[src/rtl/collision_scanner.sv]
// collision_scanner: snapshots the player and obstacle slots on a frame tick, then tests one slot per clock for overlap.
// Optional feature macro: COLLISION_EARLY_EXIT_EN (finish the scan at the first overlapping slot).
module collision_scanner #(
   parameter int N_OBS    = 20,
   parameter int PLAYER_X = 100,
   parameter int PLAYER_W = 32,
   parameter int PLAYER_H = 32,
   parameter int OBS_W    = 40,
   parameter int OBS_H    = 60
) (
   input  logic                 clk,
   input  logic                 rst,
   input  logic                 frame_tick,
   input  logic [9:0]           player_y,
   input  logic [10*N_OBS-1:0]  obstacle_x,
   input  logic [9*N_OBS-1:0]   obstacle_y,
   output logic                 busy,
   output logic                 done,
   output logic                 hit,
   output logic [4:0]           hit_index
);

   localparam logic [1:0]  S_IDLE  = 2'd0;
   localparam logic [1:0]  S_SCAN  = 2'd1;
   localparam logic [1:0]  S_DONE  = 2'd2;
   localparam logic [4:0]  LAST_IDX = 5'(N_OBS - 1);
   localparam logic [9:0]  EMPTY_X  = 10'h3FF;
   localparam logic [10:0] X_LEFT   = 11'(PLAYER_X);
   localparam logic [10:0] X_RIGHT  = 11'(PLAYER_X + PLAYER_W);
   localparam logic [10:0] OW       = 11'(OBS_W);
   localparam logic [10:0] OH       = 11'(OBS_H);
   localparam logic [10:0] PH       = 11'(PLAYER_H);

   logic [1:0]  state_q, state_d;
   logic [4:0]  index_q, index_d;
   logic        hit_flag_q, hit_flag_d;
   logic [4:0]  first_idx_q, first_idx_d;
   logic        hit_q, hit_d;
   logic [4:0]  hit_index_q, hit_index_d;
   logic [9:0]  py_q, py_d;
   logic [9:0]  ox_q [N_OBS];
   logic [9:0]  ox_d [N_OBS];
   logic [8:0]  oy_q [N_OBS];
   logic [8:0]  oy_d [N_OBS];

   logic [10:0] ox_e, oy_e, py_e;
   logic        slot_hit, last_slot, finish;

   // Overlap test on 11-bit zero-extended operands so sums never wrap.
   always_comb begin
      ox_e     = {1'b0, ox_q[index_q]};
      oy_e     = {2'b0, oy_q[index_q]};
      py_e     = {1'b0, py_q};
      slot_hit = (ox_q[index_q] != EMPTY_X)
              && (ox_e < X_RIGHT)
              && ((ox_e + OW) > X_LEFT)
              && (oy_e < (py_e + PH))
              && ((oy_e + OH) > py_e);
      last_slot = (index_q == LAST_IDX);
`ifdef COLLISION_EARLY_EXIT_EN
      finish = last_slot || slot_hit;
`else
      finish = last_slot;
`endif
   end

   always_comb begin
      state_d     = state_q;
      index_d     = index_q;
      hit_flag_d  = hit_flag_q;
      first_idx_d = first_idx_q;
      hit_d       = hit_q;
      hit_index_d = hit_index_q;
      py_d        = py_q;
      ox_d        = ox_q;
      oy_d        = oy_q;
      case (state_q)
         S_IDLE: begin
            if (frame_tick) begin
               py_d = player_y;
               for (int i = 0; i < N_OBS; i++) begin
                  ox_d[i] = obstacle_x[10*i +: 10];
                  oy_d[i] = obstacle_y[9*i +: 9];
               end
               index_d    = '0;
               hit_flag_d = 1'b0;
               state_d    = S_SCAN;
            end
         end
         S_SCAN: begin
            if (slot_hit && !hit_flag_q) begin
               first_idx_d = index_q;
            end
            hit_flag_d = hit_flag_q | slot_hit;
            index_d    = index_q + 5'd1;
            if (finish) begin
               // Results are published on the same edge that enters DONE.
               hit_d       = hit_flag_d;
               hit_index_d = hit_flag_d ? first_idx_d : 5'd0;
               state_d     = S_DONE;
            end
         end
         S_DONE: begin
            state_d = S_IDLE;
         end
         default: begin
            state_d = S_IDLE;
         end
      endcase
   end

   always_ff @(posedge clk) begin
      if (rst) begin
         state_q     <= S_IDLE;
         index_q     <= '0;
         hit_flag_q  <= 1'b0;
         first_idx_q <= '0;
         hit_q       <= 1'b0;
         hit_index_q <= '0;
      end else begin
         state_q     <= state_d;
         index_q     <= index_d;
         hit_flag_q  <= hit_flag_d;
         first_idx_q <= first_idx_d;
         hit_q       <= hit_d;
         hit_index_q <= hit_index_d;
      end
   end

   // Snapshot storage is pure datapath; it is only read while a scan is active.
   always_ff @(posedge clk) begin
      py_q <= py_d;
      ox_q <= ox_d;
      oy_q <= oy_d;
   end

   assign busy      = (state_q != S_IDLE);
   assign done      = (state_q == S_DONE);
   assign hit       = hit_q;
   assign hit_index = hit_index_q;

endmodule

[config.mk]
export PLATFORM = ihp-sg13g2
export DESIGN_NAME = collision_scanner
export DESIGN_NICKNAME = d
export VERILOG_FILES = /design/src/rtl/collision_scanner.sv
export SDC_FILE = /design/constraint.sdc
export NUM_CORES = 1
export LEC_CHECK = 0
export BUFFER_PORTS_ARGS = -buffer_cell sg13g2_buf_2
export CORE_ASPECT_RATIO = 0.75
export CORE_MARGIN = 20
export CORE_UTILIZATION = 35
export DETAILED_ROUTE_END_ITERATION = 7
export HOLD_SLACK_MARGIN = 0.03
export PLACE_DENSITY_LB_ADDON = 0.2
export SLEW_MARGIN = 40
export SYNTH_ARGS = -nofsm -noshare
export SYNTH_HDL_FRONTEND = slang
export SYNTH_SLANG_ARGS = --single-unit
[constraint.sdc]
create_clock -name clk -period 3.6 [get_ports clk]
set_input_delay 0.36 -clock clk [delete_from_list [all_inputs] [get_ports clk]]
set_output_delay 0.36 -clock clk [all_outputs]
set_load 0.01 [all_outputs]
==> flow_results.org, run 1 <==
** Yosys
- The cell area that synthesis handed to floorplanning was 35,600 um2.
- Number of register bits inferred by synthesis :: 409
- The synthesized netlist devotes 3.43% of its cell area to compound gates.
- Summing the areas of all and, or, nand and nor instances in the mapped netlist gives 6.36% of the synthesized area.
- Post-synthesis xor/xnor area fraction :: 0.122%
- Sequential-to-total area share from yosys stat :: 56.3%
- Post-synthesis mux area share :: 28.6%
- The average instance in the mapped netlist occupies 24.8 um2.
- Count of warnings emitted by yosys :: 1
- Largest family of logic cells by synthesized area :: multiplexers
- Most used flip-flop cell after synthesis :: dfrbpq_1
- In this run, distinct cell masters in the synthesized netlist total 37.
- Gate Count Post-Synth :: 1,437

** GRT
- Global-route wire length before repair :: 120,000 um
- The number of global-route vias before repair came to 14,700.
- The number of antenna violations at the first check in global routing came to 0.
- Total overflow reported by the global router :: 0
- Entering global routing, the biggest net connects 9 pins.
- Global routing used 8.42% of the available tracks.

** Layout
- Share of final-layout standard cells stronger than drive strength 1 :: 21.3%
- Commonest non-fill, non-tap cell in the layout :: mux2_1
- Fillers :: 5,811
- Diodes inserted :: 0
- At the end of the flow the core is filled with cells to 44.4%.
- At the end of the flow, the number of nets in the layout was 2,704.
- From synthesis to final layout, the design area changed by 24.7%.
- Leaving out fill and tap cells, the most frequent cells in the layout are mux2_1, buf_2, dfrbpq_1, tiehi, buf_1.

** Timing
- The total count of hold-check failures in the final report came to 0.
- The number of pins with negative max-slew slack in the final report is 0.
- RSZ-0062 raised after global routing :: no
- For this run, the top clock speed supported by timing is 0.321 GHz.
- After layout, the worst path uses 86.4% of the clock period.
- The clock period could shrink to 3.11 ns.
- Setup violations remaining at the end of the flow were counted as 0.
- At the pin with the least slew margin, the transition time is 0.600 ns.
- Measured against its own limit, the worst slew margin works out to 76.1%.
- The max-fanout violation count is 0.
- Between clock sinks in the finished design, the worst skew comes to 0.00678 ns.
- Sum Neg Setup Slack :: 0 ns

** Floorplan
- 401 I/O pins were placed.
- Starting density of the core :: 35.6%
- After floorplanning, the core was sized to cover 100,000 um2.
- Number of tapcells :: 0
- From left edge to right edge, the die measures 408 um.
- From bottom edge to top edge, the die measures 316 um.
- The die covers 129,000 um2.
- In this run the core area contains 72 standard-cell rows.

** Routing
- Total routed wirelength :: 85,200 um
- Via total after detailed routing :: 13,000
- DRC marker count from the first detailed-route iteration :: 595
- Wire length on Metal2 :: 45,000 um
- Routed Metal4 length :: 945 um
- Routed length on Metal3 :: 39,200 um
- Post-route ant nets :: 0
- For this run, the detailed router's first-pass iteration total came to 5.
- After detailed routing, the number of vias per cell comes to 5.59.
- DRC violation count after routing :: 0
- Dividing the detail-routed wire length by the instance count gives 36.8 um.

** Placed design
- HPWL Detailed :: 70,900 um
- GPL Wtd Cong :: 0.529
- IO Port Bufs :: 400

** Clock network
- Clock slew seen by the registers of the worst setup and hold paths :: 0.03 ns
- Buffers inserted during clock tree synthesis total 61.
- Worst-Skew Late Latency :: 0.29 ns
- Post-cts sizing count :: 0
- Clock tree root buffer cell :: buf_16
- CTS tree :: built
- The number of setup buffers added after CTS is 0.
- TritonCTS Sinks :: 409
- Counting along the longest clock path gives a buffer depth of 3.
- H-Tree Level Count :: 3
- Hold repair after CTS inserted 0 buffers.

** Setup path
- STA classifies the critical path endpoint as a register.
- The worst setup path is launched from a register.
- Of all nets on the critical path, the largest fanout is 8.
- Worst Path Required :: 3.77 ns
- Data arrives at the worst endpoint at 3.28 ns.
- Classification of the worst setup path :: register to register

** Pwr
- In this run the static leakage power is 3770 nW.
- VDD IR-drop max :: 4610 uV
- Power density over the cells :: 280 nW/um2

** Min path
- The path class of the tightest hold or removal check is input port to register.

** Run
- Max-cap violation count :: 0

** Outcome
- The run finished with clean final reports.
per-stage QoR:
stage	total power [mW]	instance area [um2]	hold WS (ns)	std cells	setup WS [ns]
floorplan	7.96	38600	0.278	1845	1.37
global placement	8.40	41400	0.288	2248	0.516
detailed placement	8.42	41400	0.291	2248	0.443
CTS	12.5	44400	0.168	2315	0.429
global route	12.8	44400	0.172	2315	0.153
finish	12.4	44400	0.227	2315	0.489
state kept, by name (all words and copies together), names as in the netlist:
name and count:
ox_q 200, py_q 10, index_q 5, first_idx_q 5
hit_index 5, hit_flag_q 1, state_q 2, hit 1
oy_q 180
cells by family after synthesis:
family,Yosys count
other cells,1
mux,506
buf+inv,142
xor+xnor,3
flops,409
simple gates,258
compound gates,118
critical path, stage by stage, from the launching register on:
cell and delay [ns]:
dfrbpq_1 0.21, buf_1 0.25, buf_1 0.24, buf_1 0.18, buf_1 0.23, mux4_1 0.35
a221oi_1 0.21, and4_1 0.20, a221oi_1 0.11, or4_1 0.25, a221oi_1 0.40, nand4_1 0.25
a21oi_1 0.10
path summary, 6_finish.rpt:
| kind | slack [ns] | to | cells after the start | from |
|---|---|---|---|---|
| worst min-delay path | 0.23 | py_q[9]$_DFFE_PP_ | 3 | player_y[9] |
| worst min register to register | 0.30 | hit_index[2]$_SDFFE_PP0P_ | 2 | hit_index[2]$_SDFFE_PP0P_ |
| worst max register to register | 0.49 | first_idx_q[3]$_SDFFE_PP0P_ | 12 | index_q[0]$_SDFFE_PP0P_ |
| worst max-delay path | 0.49 | first_idx_q[3]$_SDFFE_PP0P_ | 12 | index_q[0]$_SDFFE_PP0P_ |
layer usage:
layer / up-vias / track usage, % / share of wire [%]
Metal5: - / 0 / 0.035
Metal4: 3 / 0 / 1.1
Metal3: 134 / 14.4 / 46
Metal2: 5888 / 19.8 / 53
Metal1: 6927 / - / -
synthesized netlist by cell type, types with 6 or more instances:
library cell | number | area, um2
a22oi_1 | 8 | 86.8
buf_4 | 15 | 218
a221oi_1 | 22 | 319
buf_16 | 14 | 635
nand3_1 | 11 | 99.8
or4_1 | 9 | 131
and2_1 | 9 | 81.6
nor2_1 | 96 | 697
nand2_1 | 48 | 348
mux2_1 | 456 | 8270
inv_1 | 20 | 109
mux4_1 | 50 | 1910
a21oi_1 | 31 | 281
nor3_1 | 36 | 327
nor4_1 | 7 | 76.2
buf_1 | 69 | 501
nand4_1 | 9 | 98.0
buf_8 | 12 | 283
o21ai_1 | 52 | 472
nand2b_1 | 6 | 54.4
buf_2 | 10 | 90.7
dfrbpq_1 | 409 | 20000
power breakdown:
part | switching [mW] | internal, mW
Sequential | 0.239 | 6.84
Combinational | 0.546 | 0.741
Clock | 1.41 | 2.66
Total | 2.19 | 10.2
final cells by class:
type	count	area (um2)	share of cell area [%]
multi-input combinational	885	13700	30.9
inverter	22	127	0.286
clock inverter	1	5.44	0.0123
clock buffer	66	2990	6.74
timing repair buffer	523	4560	10.3
sequential	409	20000	45.1
tie	409	2970	6.68
(Power assumes the default switching activity.)
==> run 2, diff against run 1 <==
Settings changed: CORE_UTILIZATION 35 to 43, CTS_CLUSTER_DIAMETER from default to 60, REMOVE_ABC_BUFFERS from default to 1.
==> run 2 against run 1 <==
Combinational power down 3%. Sequential power about the same. Largest cell class unchanged. Maximum frequency decreased by 4.5%. Routed wire length decreased by 9.9%. Clock power is 1% higher. Cell count hardly changed.
==> flow_results.org, run 2 (same netlist as run 1, synthesis figures left out) <==
** Pwr
- The total net switching power was 2.12 mW (-3.4%).
- Relative contribution of combinational cells to total power :: 10.0% (-0.3 points)
- The total internal power was 10.3 mW (+0.63%).
- The sequential share of power was 56.9% (about the same).
- The leakage power of the design is 2620 nW (-30%).
- Clk network pwr share :: 33.0% (+0.3 points)
- The switching share of total power came to 17.0% (-0.58 points).
- VDD IR-drop max :: 3270 uV (-29%)
- The overall power is 12.4 mW (about the same).
- Power density over the cells :: 280 nW/um2 (-0.20%)

** Placed design
- Cell Area, Placed :: 41,400 um2 (-0.11%)
- The detailed-placement wirelength estimate came to 63,500 um (-10%).
- The number of buffer cells added on primary ports came to 400 (unchanged).
- The final RePlAce weighted congestion was 0.535 (+1.1%).

** Timing
- The highest clock rate was 0.307 GHz (-4.5%).
- The total count of hold-check failures in the final report is 0 (unchanged).
- The slew at the pin closest to its max-slew limit is 0.580 ns (-0.0202 ns).
- Final setup violation count :: 0 (unchanged)
- Post-route fraction of the period consumed by the critical path :: 90.5% (+4.1 points)
- Setup repair after global routing left no endpoint under its margin.
- Number of max-fanout violations in the final report :: 0 (unchanged)
- The number of pins with negative max-slew slack in the final report is 0 (unchanged).
- Relative slew slack :: 76.9% (+0.81 points)
- Worst Clk Skew :: 0.00574 ns (-0.00104 ns)
- Final critical-path required period :: 3.26 ns (+0.147 ns)

** Routing
- The initial DRC count came to 457 (-23%).
- The number of DRC violations after detailed routing came to 0 (unchanged).
- The number of vias after detailed routing was 12,800 (-1.2%).
- The iteration count of the initial detailed-routing pass is 4 (-1).
- The detailed-routed wire length on Metal3 was 32,400 um (-17%).
- The via density per instance came to 5.53 (-1.2%).
- The wire length the detailed router placed on Metal2 is 43,700 um (-3.0%).
- The count of nets left with antenna violations after detail routing is 0 (unchanged).
- Total routed wirelength :: 76,800 um (-9.9%)
- Routed Metal4 length :: 721 um (-24%)
- Post-detailed-route wirelength per cell :: 33.1 um (-10%)

** Floorplan
- The width of the die was 372 um (-8.8%).
- Floorplan Core Area :: 81,500 um2 (-19%)
- The top-level I/O count is 401 (unchanged).
- The initial core utilization is 43.7% (+8.1 points).
- Number of tapcells :: 0 (unchanged)
- The floorplan die area is 108,000 um2 (-17%).
- Row cnt :: 65 (-9.7%)
- The die height is 289 um (-8.5%).

** Layout
- Share of final-layout standard cells stronger than drive strength 1 :: 21.4% (+0.11 points)
- The number of diodes came to 0 (unchanged).
- The number of flip-flops under the largest register name came to 200 (unchanged).
- The utilization after layout is 54.6% (+10 points).
- Area Overhead vs Synth :: 24.8%
- In the layout the commonest cells are mux2_1, buf_2, dfrbpq_1, tiehi, buf_1.
- The register with the most flip-flops in the final layout is ox_q.
- Number of nets in the finished design :: 2,702 (-0.074%)
- Final non-filler cell area :: 44,500 um2 (+0.12%)
- Commonest non-fill, non-tap cell in the layout :: mux2_1
- Largest registers ranked by flip-flop count :: ox_q (200), oy_q (180), py_q (10)

** GRT
- Maximum number of pins on one net before global-route repair :: 9 (unchanged)
- Vias in the first global route :: 14,400 (-1.6%)
- Global-route total usage across every layer :: 9.06% (+0.64 points)
- Total overflow reported by the global router :: 0 (unchanged)
- The first-pass GRT wire length came to 111,000 um (-7.4%).
- The number of antenna violations at the first check in global routing is 0 (unchanged).

** Setup path
- Highest cell delay on the worst timing path :: 0.48 ns (+0.08 ns)
- Crit Path Max Fanout :: 8 (unchanged)
- STA classifies the critical path endpoint as a register.
- In this design, the critical path's most frequently occurring cell is a221oi_1.
- Cell class contributing the biggest share of worst-path delay :: compound AO/OA/AOI/OAI gates
- The signal on the critical path passes through buf_4, buf_2, mux4_1, mux2_1, a221oi_1, nand2_2, and4_1, o21ai_1, a221oi_1, or4_1, a221oi_1, nand2_2, a221oi_1.
- The worst setup path is launched from a register.
- Master of the slowest instance on the critical path :: a221oi_1
- Worst path arrival time :: 3.39 ns (+0.11 ns)
- WP buf/inv :: 2 (-2)
- Classification of the worst setup path :: register to register
- Worst Path Required :: 3.73 ns (-0.04 ns)

** Clock network
- Number of setup buffers added after CTS :: 0 (unchanged)
- CTS tree :: built
- The H-tree depth came to 3 (unchanged).
- The clock insertion delay at the later pin of the skew report is 0.29 ns (about the same).
- Clock tree root buffer cell :: buf_16
- Hold-fix buffer count after cts :: 0 (unchanged)
- The number of sinks driven by the clock tree is 409 (unchanged).
- The number of resized instances in the post-cts repair step is 0 (unchanged).
- The number of buffers on the longest clock path is 3 (unchanged).
- Clock slew seen by the registers of the worst setup and hold paths :: 0.02 ns (about the same)
- TritonCTS buffer count :: 63 (+3.3%)

** Min path
- The tightest min-delay check is of the input port to register type.

** Outcome
- The run finished with clean final reports.

** Run
- The max-cap check violation count is 0 (unchanged).
-- run 2: power by group through the flow --
stage / logic [mW] / clock network (mW) / registers (mW)
2_1_floorplan: 1.46 / 0 / 7.04
3_3_place_gp: 1.22 / 0 / 7.11
3_5_place_dp: 1.24 / 0 / 7.12
4_1_cts: 1.25 / 4.15 / 7.08
5_1_grt: 1.36 / 4.30 / 7.13
6_report: 1.25 / 4.11 / 7.07
-- run 2: final timing paths --
| check | start | to | slack [ns] | cells past startpoint |
|---|---|---|---|---|
| hold / removal | obstacle_y[171] | oy_q[0]$_DFFE_PP_ | 0.24 | 3 |
| setup / recovery | index_q[0]$_SDFFE_PP0P_ | hit_index[0]$_SDFFE_PP0P_ | 0.34 | 13 |
| hold reg to reg | oy_q[0]$_DFFE_PP_ | oy_q[0]$_DFFE_PP_ | 0.30 | 2 |
| setup reg to reg | index_q[0]$_SDFFE_PP0P_ | hit_index[0]$_SDFFE_PP0P_ | 0.34 | 13 |
-- run 2: cell type report --
type	instances	area, um2
sequential	409	20000
fill	4274	37000
timing repair buffer	519	4520
inverter	22	127
tie	409	2970
clock buffer	68	3060
multi-input combinational	885	13700
clock inverter	5	32.7
-- run 2: worst register-to-register path: stages, from the launching register on --
cell      delay [ns]
dfrbpq_1        0.33
buf_4           0.24
buf_2           0.21
mux4_1          0.27
mux2_1          0.15
a221oi_1        0.48
nand2_2         0.13
and4_1          0.12
o21ai_1         0.13
a221oi_1        0.08
or4_1           0.25
a221oi_1        0.39
nand2_2         0.17
a221oi_1        0.17
-- run 2: per-stage QoR --
step                      TNS [ns]  hold WS [ns]  setup WS [ns]  cells
after floorplan           -1321.38         0.274          -3.37   1725
after global placement           0         0.295          0.427   2244
after detailed placement         0         0.300          0.333   2244
after CTS                        0         0.194          0.318   2317
after global routing             0         0.192         0.0374   2317
final                            0         0.242          0.342   2317
-- run 2: metal layers --
layer / vias to the layer above / share of wire [%] / GRT usage (%)
Metal4: 0 / 0.94 / 0
Metal2: 5780 / 57 / 22.9
Metal1: 6904 / - / -
Metal3: 118 / 42 / 14.2
Metal5: - / 0 / 0
